File: config.mk
export PLATFORM = ihp-sg13g2
export DESIGN_NAME = expr_eval
export DESIGN_NICKNAME = d
export VERILOG_FILES = /design/src/rtl/expr_eval.sv
export SDC_FILE = /design/constraint.sdc
export NUM_CORES = 1
export LEC_CHECK = 0
export BUFFER_PORTS_ARGS = -buffer_cell sg13g2_buf_2
export CORE_MARGIN = 35
export CORE_UTILIZATION = 64
export DETAILED_ROUTE_END_ITERATION = 16
export GPL_TIMING_DRIVEN = 0
export PLACE_DENSITY = 0.93
export SETUP_SLACK_MARGIN = 0.15
export SLEW_MARGIN = 40
export SYNTH_ARGS = -nofsm -noshare
export SYNTH_HDL_FRONTEND = slang
export SYNTH_SLANG_ARGS = --single-unit
File: constraint.sdc
create_clock -name clk -period 5 [get_ports clk]
set_clock_uncertainty 0.1 [all_clocks]
set_input_delay 1 -clock clk [delete_from_list [all_inputs] [get_ports clk]]
set_output_delay 1 -clock clk [all_outputs]
set_load 0.1 [all_outputs]
File: src/rtl/expr_eval.sv
// -----------------------------------------------------------------------------
// expr_eval
//
// Evaluates single-digit arithmetic expressions delivered one ASCII character
// per accepted beat. Operands are '0'..'9', operators are '+' and '*', and '*'
// binds tighter than '+'. Each expression ends with the beat that carries
// in_last. One cycle after that beat the block presents a registered result
// for one cycle. Malformed expressions are flagged on err.
//
// Evaluation keeps three pieces of state:
//   sum      : total of all completed '+' terms
//   prod     : value of the product term currently being built
//   mul_pend : a '*' has been seen, so the next digit multiplies into prod
//
// Parameters:
//   W             width of result and accumulators; arithmetic wraps mod 2^W
//
// Ports:
//   clk           rising-edge clock
//   clr_n         asynchronous active-low reset
//   in_valid      in / in_last are meaningful; when low, all state holds
//   in            ASCII character
//   in_last       marks the final character of the expression
//   result        value of the last completed expression (held between pulses)
//   result_valid  one-cycle pulse when result/err/ovf update
//   err           last completed expression was malformed
//   ovf           arithmetic wrap happened in the last expression
//
// Configuration:
//   EXPR_EVAL_OVF_EN  when defined, ovf reports whether any product or sum in
//                     the expression exceeded 2^W-1 at full precision. ovf is
//                     forced to 0 on errored expressions. When undefined, ovf
//                     is tied to 0.
// -----------------------------------------------------------------------------
module expr_eval #(
  parameter int W = 16
) (
  input  logic         clk,
  input  logic         clr_n,
  input  logic         in_valid,
  input  logic [7:0]   in,
  input  logic         in_last,
  output logic [W-1:0] result,
  output logic         result_valid,
  output logic         err,
  output logic         ovf
);

  typedef enum logic [1:0] {
    S_OPND,  // expecting a digit
    S_NUM,   // digit seen, expecting an operator or the end
    S_ERR    // grammar violated; absorb characters until in_last
  } state_e;

  state_e         state_q, state_d;
  logic [W-1:0]   sum_q, sum_d;
  logic [W-1:0]   prod_q, prod_d;
  logic           mul_pend_q, mul_pend_d;
  logic [W-1:0]   result_q, result_d;
  logic           result_valid_q, result_valid_d;
  logic           err_q, err_d;

  // Character decode. For '0'..'9' the low nibble equals in - 8'h30.
  logic           is_digit;
  logic           is_plus;
  logic           is_star;
  logic [3:0]     digit;

  // Full-precision arithmetic. The upper bits reveal wrap-around.
  logic [W+3:0]   prod_full;  // prod * digit
  logic [W+3:0]   term_full;  // value of the current product term
  logic [W-1:0]   term;
  logic [W:0]     add_full;   // sum + prod, on '+'
  logic [W:0]     final_full; // sum + term, on the last digit

  // Per-beat events for the optional overflow tracking.
  logic           hit;        // a wrap happened on this beat
  logic           done;       // in_last beat accepted
  logic           done_ok;    // in_last beat completed a well-formed expression

  always_comb begin
    is_digit   = (in >= 8'h30) && (in <= 8'h39);
    is_plus    = (in == 8'h2b);
    is_star    = (in == 8'h2a);
    digit      = in[3:0];

    prod_full  = {4'b0000, prod_q} * {{W{1'b0}}, digit};
    term_full  = mul_pend_q ? prod_full : {{W{1'b0}}, digit};
    term       = term_full[W-1:0];
    add_full   = {1'b0, sum_q} + {1'b0, prod_q};
    final_full = {1'b0, sum_q} + {1'b0, term};
  end

  // Next-state logic.
  // NOTE: every variable assigned below gets a default first, so no path
  // leaves one unassigned and no latch is inferred.
  always_comb begin
    state_d        = state_q;
    sum_d          = sum_q;
    prod_d         = prod_q;
    mul_pend_d     = mul_pend_q;
    result_d       = result_q;
    err_d          = err_q;
    result_valid_d = 1'b0;
    hit            = 1'b0;
    done           = 1'b0;
    done_ok        = 1'b0;

    if (in_valid) begin
      if (in_last) begin
        // Close the expression and rearm for the next one immediately.
        done           = 1'b1;
        result_valid_d = 1'b1;
        state_d        = S_OPND;
        sum_d          = '0;
        prod_d         = '0;
        mul_pend_d     = 1'b0;
        if (state_q == S_OPND && is_digit) begin
          done_ok  = 1'b1;
          result_d = final_full[W-1:0];
          err_d    = 1'b0;
          hit      = (mul_pend_q && (|term_full[W+3:W])) || final_full[W];
        end else begin
          result_d = '0;
          err_d    = 1'b1;
        end
      end else begin
        unique case (state_q)
          S_OPND: begin
            if (is_digit) begin
              prod_d     = term;
              mul_pend_d = 1'b0;
              state_d    = S_NUM;
              hit        = mul_pend_q && (|term_full[W+3:W]);
            end else begin
              state_d = S_ERR;
            end
          end
          S_NUM: begin
            if (is_plus) begin
              sum_d   = add_full[W-1:0];
              prod_d  = '0;
              state_d = S_OPND;
              hit     = add_full[W];
            end else if (is_star) begin
              mul_pend_d = 1'b1;
              state_d    = S_OPND;
            end else begin
              state_d = S_ERR;
            end
          end
          default: begin
            state_d = S_ERR;
          end
        endcase
      end
    end
  end

  // NOTE: sequential state uses non-blocking assignments so every flop
  // samples the pre-edge value of the others, independent of block order.
  always_ff @(posedge clk or negedge clr_n) begin
    if (!clr_n) begin
      state_q        <= S_OPND;
      sum_q          <= '0;
      prod_q         <= '0;
      mul_pend_q     <= 1'b0;
      result_q       <= '0;
      result_valid_q <= 1'b0;
      err_q          <= 1'b0;
    end else begin
      state_q        <= state_d;
      sum_q          <= sum_d;
      prod_q         <= prod_d;
      mul_pend_q     <= mul_pend_d;
      result_q       <= result_d;
      result_valid_q <= result_valid_d;
      err_q          <= err_d;
    end
  end

  assign result       = result_q;
  assign result_valid = result_valid_q;
  assign err          = err_q;

`ifdef EXPR_EVAL_OVF_EN
  // Sticky wrap flag for the expression in progress; published on the result
  // pulse and cleared when the next expression starts.
  logic ovf_flag_q, ovf_flag_d;
  logic ovf_q, ovf_d;

  always_comb begin
    ovf_flag_d = ovf_flag_q | hit;
    ovf_d      = ovf_q;
    if (done) begin
      ovf_flag_d = 1'b0;
      ovf_d      = done_ok & (ovf_flag_q | hit);
    end
  end

  always_ff @(posedge clk or negedge clr_n) begin
    if (!clr_n) begin
      ovf_flag_q <= 1'b0;
      ovf_q      <= 1'b0;
    end else begin
      ovf_flag_q <= ovf_flag_d;
      ovf_q      <= ovf_d;
    end
  end

  assign ovf = ovf_q;
`else
  // Overflow tracking is compiled out; these events have no consumer.
  logic unused_ovf_events;
  assign unused_ovf_events = ^{hit, done, done_ok};
  assign ovf = 1'b0;
`endif

endmodule

==> Word-level counts from Yosys, hierarchy flattened <==
Index checks and enable logic that the tools add are counted.
{ "classes": {"add_sub_neg": 2, "mul": 1, "n_lt_le_gt_ge": 2, "n_eq_ne": 7, "n_mux": 22, "n_reduce_logical": 10} }
{ "ops": {"columns": ["cell", "n"], "rows": [
  ["16-bit two-way mux", 8],
  ["16-bit adder", 2],
  ["16-bit case mux with 2 select lines", 1],
  ["8-bit by 6-bit == test with 1-bit output (second input constant)", 2],
  ["16-bit by 4-bit multiplier with 16-bit output", 1],
  ["3-bit != test (second input constant)", 4],
  ["8-bit by 6-bit greater-or-equal comparator with 1-bit output (second input constant)", 1],
  ["8-bit by 6-bit <= comparator with 1-bit output (second input constant)", 1],
  ["2-bit two-way mux", 4],
  ["1-bit two-way mux", 7],
  ["5-bit AND reduction", 1],
  ["2-bit case mux with 2 select lines", 1],
  ["4-bit AND reduction", 1],
  ["2-bit nonzero test", 2],
  ["3-bit AND reduction", 1],
  ["3-bit nonzero test", 1],
  ["2-bit by 1-bit == test with 1-bit output (second input constant)", 1],
  ["1-bit logical AND", 2],
  ["2-bit zero test", 1],
  ["1-bit case mux with 2 select lines", 1],
  ["2-bit AND reduction", 1]
]} }
{ "totals": {"register_bits": 53, "input_bits": 12, "output_inout_bits": 19} }

==> Longest topological paths before layout <==
Gate-level depths: netlist of the first run.
{ "logic_depth": {"word_depth": 5, "mapped_depth": 24} }

==> Worst setup path before layout of the first run <==
OpenSTA, ideal clock, no wires.
{ "synth_path": {"path_kind": "input-to-reg", "start": "input in[2]", "end": "register result_q[15] (netlist: result[15])", "arrival_time_ns": 3.658, "required_ns": 4.774, "setup_slack_ns": 1.115, "path_stages": 22, "path_buffers": 3, "cell_sequence": "buf_8 -> nand2_1 -> a21o_1 -> a22oi_1 -> buf_2 -> mux2_2 -> a22oi_1 -> and2_1 -> a22oi_1 -> buf_4 -> a221oi_1 -> and4_1 -> a22oi_1 -> and3_1 -> a221oi_1 -> nor4_1 -> nor4_2 -> nand2_1 -> a21o_1 -> a22oi_1 -> xnor2_1 -> o21ai_1"} }
{ "synth_between": {"elab_chain_cells": 4, "elab_cells_between_ends": 8, "cone_classes": "add/sub: 1; mul: 1; order compare: 2; mux: 2; reduce/logical: 2"} }
{ "synth_lines": {"columns": ["element", "line", "rtl"], "rows": [
  ["start, declared", "41", "input logic [7:0] in,"],
  ["16-bit by 4-bit multiplier with 16-bit output, or another cell as far along", "87", "prod_full = {4'b0000, prod_q} * {{W{1'b0}}, digit};"],
  ["16-bit two-way mux / 1-bit logical AND (equally long branches)", "88, 82", null],
  ["16-bit adder / 1-bit logical AND (equally long branches)", "91, 118", null],
  ["16-bit two-way mux (*)", "118", "if (state_q == S_OPND && is_digit) begin"],
  ["end signal, assigned", "176", "result_q <= result_d;"],
  ["end, declared", "59", "logic [W-1:0] result_q, result_d;"]
]} }
Mark *: on every way between the ends. The rest lies on a longest branch, timed or not.
A chain may end at the register's enable or synchronous reset.

==> Worst setup path after layout of the first run <==
{ "layout_path": {"start": "input in[1]", "end": "register result_q[14] (netlist: result[14])"} }
Same word-level chain as after synthesis.

==> results of run 1 <==
## power by group
group	switching [mW]	internal, mW
logic	0.0542	0.0258
clock network	0.102	0.0686
registers	0.00221	0.574
total	0.158	0.668
## layout by cell type, fill, tap and decap left out, drive strengths merged, types with 21 or more instances in the layout
| master | n |
|---|---|
| xor2 | 24 |
| dfrbpq | 53 |
| inv | 41 |
| and2 | 23 |
| xnor2 | 89 |
| nand3 | 26 |
| a22oi | 24 |
| nand2b | 22 |
| o21ai | 81 |
| nor2 | 52 |
| buf | 156 |
| a21o | 21 |
| nand2 | 134 |
| a21oi | 47 |
## flip-flops by register name, indices dropped and copies added, names as in the netlist
register      cells
err               1
prod_q           16
result_valid      1
state_q           2
result           16
sum_q            16
mul_pend_q        1
## stage by stage
step / instances / setup WS [ns] / hold WS, ns
global placement: 850 / 0.709 / 0.170
global route: 915 / 0.0331 / 0.213
finish: 915 / 0.297 / 0.190
CTS: 909 / 0.353 / 0.196
floorplan: 826 / 1.12 / 0.173
detailed placement: 897 / 0.118 / 0.175
## area by class of cell
cell class | instances | area (sq um)
Sequential cell | 53 | 2600
Clock inverter | 3 | 16.3
Multi-Input combinational cell | 664 | 6820
Buffer | 70 | 706
Timing Repair Buffer | 77 | 608
Clock buffer | 9 | 131
Tie cell | 1 | 7.26
Inverter | 38 | 207
Fill cell | 692 | 4230
## critical path, cell delays in order
cell and delay [ns]:
buf_8 0.06, buf_2 0.09, buf_1 0.19, buf_2 0.15, buf_1 0.23, nand4_1 0.15
o21ai_1 0.08, buf_4 0.15, o21ai_1 0.07, nand3_1 0.09, a22oi_1 0.15, buf_4 0.12
buf_1 0.15, a221oi_1 0.24, nand4_1 0.22, o21ai_1 0.18, o21ai_1 0.15, a221oi_1 0.19
buf_2 0.14, nor4_1 0.06, nor4_2 0.13, buf_2 0.13, nand2_1 0.06, a21o_1 0.15
xnor2_1 0.11, nor3_1 0.13, a21o_1 0.12
## how the worst max path moves through the flow
stage                 end  slack [ns]
5_1_grt        result[14]        0.03
2_1_floorplan  result[15]        1.12
3_5_place_dp   result[15]        0.12
6_report       result[14]        0.30
3_3_place_gp   result[15]        0.71
4_1_cts        result[14]        0.35
## per-layer routing
layer	up-vias	GRT usage	part of all wire
Metal4	17	0.00586	0.11
Metal5	-	0	0.0036
Metal1	3010	-	-
Metal3	447	0.125	0.43
Metal2	2980	0.207	0.46
## cell families after synthesis
kind of cell / count (synthesis) / synth area share
simple gates: 353 / 0.299
compound gates: 189 / 0.186
xor+xnor: 113 / 0.159
buf+inv: 108 / 0.0883
flops: 53 / 0.251
mux: 9 / 0.0161
other cells: 1 / 0.000702
## timing repair
item                                    in CTS  in global routing
endpoints found under the setup margin       0                  2
setup buffers                                0                  6
hold buffers                                 0                  0
==> impl_results.md, run 1 <==
* CTS Sinks at 53
* First-pass GRT wire length at between 30 and 40 mm
* CTS buffer count at 9
* Mean routed wirelength per cell at 27.3 um
* Initial antenna violation count at 0
* Remaining DRCs at 0
* R2R cell count at 26
* Area growth, synth to finish at 7.30%
* Setup crit end kind: flop
* Final min period at 4.70 ns
* DR WL Metal3 at about 11 mm
* Startpoint Class: primary input
* Setup TNS at 0 ns
* Power Dens Cells at between 70 and 80 mW/mm^2
* Largest net degree at the start of global routing at 9
* Largest cells by area after synthesis: dfrbpq_1 (25%), xnor2_1 (12%), nand2_1 (9.1%), o21ai_1 (7.1%), a21oi_1 (4.0%)
* R2R Setup Slk at 0.89 ns
* DR pass1 iterations at 5
* Final setup vio count at 0
* Max VDD drop at between 0.004 and 0.005 V
* Worst slew margin at 0.873
* Avg Cell Area, Syn at roughly 13 sq um
* Worst-Skew Late Latency at 0.24 ns
* Post-synth top cells: nand2_1 (130), xnor2_1 (89), o21ai_1 (81), dfrbpq_1 (53), nor2_1 (51)
* WHS Endpoint: result[2]
* Leading area contributor after synthesis: dfrbpq_1
* Post-CTS Resized at 0
* Die ar. at approximately 0.039 sq mm
* Routed Antenna Nets at 0
* Vias/cell at a little over 7
* Final nets at between 900 and 1k
* Routed Wire Length at approximately 25 mm
* Most frequent cell after synthesis: nand2_1
* Max-fanout violation count at 0
* RR Endpoint: result[14]
* Hold path startpoint: result[2]
* Post-synthesis sequential area ratio at 0.251
* Post-Place Cell Area at 0.0109 sq mm
* Clock-pin slew on the worst setup and hold paths at ~0.050 ns
* Vias in the first global route at about 5.9k
* Iter 0 DRT Violations at approximately 620
* R2r startpoint: prod_q[0]
* Yosys reg bits at 53
* RSZ-0062 raised after global routing: no
* Metal2 Wirelength at 11.6 mm
* Post-route cell area at 0.0111 sq mm
* TAP cells at 0
* Final Hold Vio Count at 0
* CTS Root Buffer Type: buf_4
* Hold WC Path Type: flop to flop
* Core area at about 0.015 sq mm
* Warning count from the yosys run at 1
* Post-synthesis cell count at between 800 and 900
* Die height at 197 um
* Synth cell types at 36
* CTS Buffer Depth at 2
* Power Total at between 0.8 and 0.9 mW
* CTS H-Tree Depth at 3
* Max FO, Critical Path at 8
* Hold Path Stages at 2
* Via count at around 6.5k
* Boundary Pins at 31
* Slew @ Worst Pin at ~0.32 ns
* Max_cap viols at 0
* Layout cell share with drive strength beyond 1 at 0.0820
* Status: finished clean
* FMAX at between 200 and 250 MHz
* Crit path from: in[1]
* Final HPWL from detailed placement at 20.1 mm
* Pleak at 334 nW
* Gp weighted congestion at approximately 0.50
* Critical path class: primary input to flop
* Die Width at approximately 200 um
* Post-Syn Nets at around 840
* Fin crit share at 0.941
* Total Routing Usage GR at 0.0822
* Area share of the largest cell type after synthesis at 0.251
* CTS tree: done
* Floorplan row count at 32
* Initial Util at 0.675
* Fin util at 0.724
* Port bufs at 24
* Metal4 WL post-DR at approximately 2.7 mm
* Grt total ovfl at 0
* Primary FF master, synth: dfrbpq_1
* Critical path arrival at between 4 and 5 ns
* Crit path required time at about 5 ns
* Final max-slew violation count at 0
* Inserted Diodes at 0
* Netlist Area Pre-Place at around 0.010 sq mm
(Power assumes the default switching activity.)
==> run 2, diff against run 1 <==
==> constraint.sdc (replaced) <==
create_clock -name clk -period 4.6 [get_ports clk]
set_clock_uncertainty 0.1 [all_clocks]
set_input_delay 0.92 -clock clk [delete_from_list [all_inputs] [get_ports clk]]
set_output_delay 0.92 -clock clk [all_outputs]
set_load 0.1 [all_outputs]
==> run 2 against run 1 <==
First-iteration DRC count increased by 19%. Flip-flop and latch count stayed put. Hold slack gained 0.0030 ns. Die area unchanged. Routed wire length is 5.1% higher. Utilization up 1.9 points. Combinational power grew 12%. Clock power up 11%.
==> impl_results.md, run 2 (synthesis gave the netlist of run 1 again) <==
* R2R cell count at 35 (+35%)
* Floorplan row count at 32 (unchanged)
* Cell family with most CP delay: buffers and inverters
* CTS buffer count at 9 (unchanged)
* Worst hold slack at 0.193 ns (+0.00299 ns)
* Inserted Diodes at 0 (unchanged)
* Final min period at about 4.4 ns
* FMAX at 225 MHz
* Hold WC Path Type: flop to flop
* Vias/cell at 7.05 (about the same)
* Area growth, synth to finish at 10.1%
* Iter 0 DRT Violations at 736 (+19%)
* Layout cell share with drive strength beyond 1 at 0.0949 (+0.0130)
* Port bufs at 24 (unchanged)
* Worst slew margin at 0.871 (-0.00165)
* Setup TNS at 0 ns (unchanged)
* Power Dens Cells at 79.5 mW/mm^2 (+6.6%)
* Clock-pin slew on the worst setup and hold paths at 0.05 ns (about the same)
* Boundary Pins at 31 (unchanged)
* CTS Buffer Depth at 2 (unchanged)
* Die Width at 197 um (unchanged)
* Fin util at 0.743 (+0.0187)
* Routed Antenna Nets at 0 (unchanged)
* Hold Path Stages at 2 (unchanged)
* Commonest non-fill, non-tap cell in the layout: nand2_1
* Most used cell, CP: buf_1
* R2r startpoint: prod_q[1]
* Mean routed wirelength per cell at 27.6 um (+1.4%)
* Hold path startpoint: result[2]
* Slew @ Worst Pin at 0.323 ns (+0.00414 ns)
* Post-Layout Cell Count at 948 (+3.6%)
* Max_cap viols at 0 (unchanged)
* Critical path class: primary input to flop
* Critical path arrival at 4.46 ns (-0.25 ns)
* CTS Hold Bufs at 0 (unchanged)
* CTS Sinks at 53 (unchanged)
* Final HPWL from detailed placement at 20.1 mm (unchanged)
* Remaining DRCs at 0 (unchanged)
* Die height at 197 um (unchanged)
* Gp weighted congestion at 0.504 (unchanged)
* Routed Wire Length at 26.2 mm (+5.1%)
* CTS Root Buffer Type: buf_4
* Max FO, Critical Path at 8 (unchanged)
* Final Hold Vio Count at 0 (unchanged)
* CTS H-Tree Depth at 3 (unchanged)
* Startpoint Class: primary input
* First-pass GRT wire length at 38.8 mm (+0.43%)
* Most frequent cells in the layout: nand2_1 (128), buf_1 (113), xnor2_1 (89)
* DR WL Metal3 at 10.9 mm (+2.6%)
* Grt total ovfl at 0 (unchanged)
* Max-fanout violation count at 0 (unchanged)
* Slowest cell on the critical path: a221oi_1
* Pleak at 323 nW (-3.3%)
* Metal4 WL post-DR at 3.62 mm (+36%)
* Buffers & Inverters on Critical Path at 23 (+13)
* Total instance count after detailed placement at 897 (unchanged)
* Die ar. at 0.0389 sq mm (unchanged)
* Crit path from: in[0]
* Levels on crit path at 35 (+30%)
* Fin crit share at 0.965
* Final worst slack at 0.159 ns (-0.138 ns)
* Initial Util at 0.675 (unchanged)
* Setup crit end kind: flop
* Final max-slew violation count at 0 (unchanged)
* Metal2 Wirelength at 11.6 mm (about the same)
* Final nets at 959 (+3.6%)
* Crit path required time at 4.62 ns (-0.39 ns)
* Total Routing Usage GR at 0.0825 (+0.000320)
* Core area at 0.0153 sq mm (unchanged)
* Worst-Skew Late Latency at 0.25 ns (about the same)
* TAP cells at 0 (unchanged)
* CTS tree: done
* Post-Place Cell Area at 0.0109 sq mm (unchanged)
* Max VDD drop at 0.00220 V (-45%)
* Final setup vio count at 0 (unchanged)
* DR pass1 iterations at 5 (unchanged)
* CP max stage delay at 0.24 ns (about the same)
* Post-route cell area at 0.0114 sq mm (+2.6%)
* Initial antenna violation count at 0 (unchanged)
* Via count at 6,687 (+3.6%)
* Vias in the first global route at 5,902 (+0.37%)
* RSZ-0062 raised after global routing: no
* Power Total at 0.905 mW (+9.4%)
* Setup Slack @ Placement at -0.202 ns (-0.320 ns)
* Status: finished clean
* Layout fillers at 662 (-4.3%)
* Largest net degree at the start of global routing at 9 (unchanged)
run 2: worst reg2reg max path: cells and delay by family (launching register included):
family / cells / stage delay [ns]
flip-flops: 1 / 0.21
AND/OR/NAND/NOR: 4 / 0.51
XOR/XNOR: 2 / 0.29
buffers and inverters: 22 / 1.79
multiplexers: 1 / 0.19
AO/OA/AOI/OAI: 6 / 0.88
run 2: worst paths after layout:
check	end	slack [ns]
hold / removal	result[2]	0.19
max in group asynchronous	err	2.62
setup / recovery	result[9]	0.16
min in group asynchronous	sum_q[4]	0.91
hold reg to reg	result[2]	0.19
setup reg to reg	result[9]	0.52
run 2: cell type report:
class / instances / area, sq um / area share
Multi-Input combinational cell: 664 / 6830 / 0.600
Sequential cell: 53 / 2600 / 0.228
Timing Repair Buffer: 110 / 884 / 0.0776
Buffer: 70 / 708 / 0.0622
Inverter: 38 / 209 / 0.0183
Clock buffer: 9 / 131 / 0.0115
Clock inverter: 3 / 16.3 / 0.00143
Tie cell: 1 / 7.26 / 0.000638
run 2: timing repair:
action / 4_1_cts / 5_1_grt
gates cloned: 0 / 0
setup buffers: 6 / 33
resized for setup: 2 / 14
pin swaps: 3 / 12
endpoints found under the setup margin: 2 / 3
run 2: metal layers:
metal,up-vias,global-route usage,share of wire
Metal5,-,0,0.0047
Metal3,536,0.125,0.42
Metal1,3078,-,-
Metal4,22,0.00553,0.14
Metal2,3051,0.209,0.44
run 2: report_power, final:
part	switching, mW	internal, mW
clock network	0.114	0.0746
logic	0.0598	0.0296
registers	0.00235	0.624
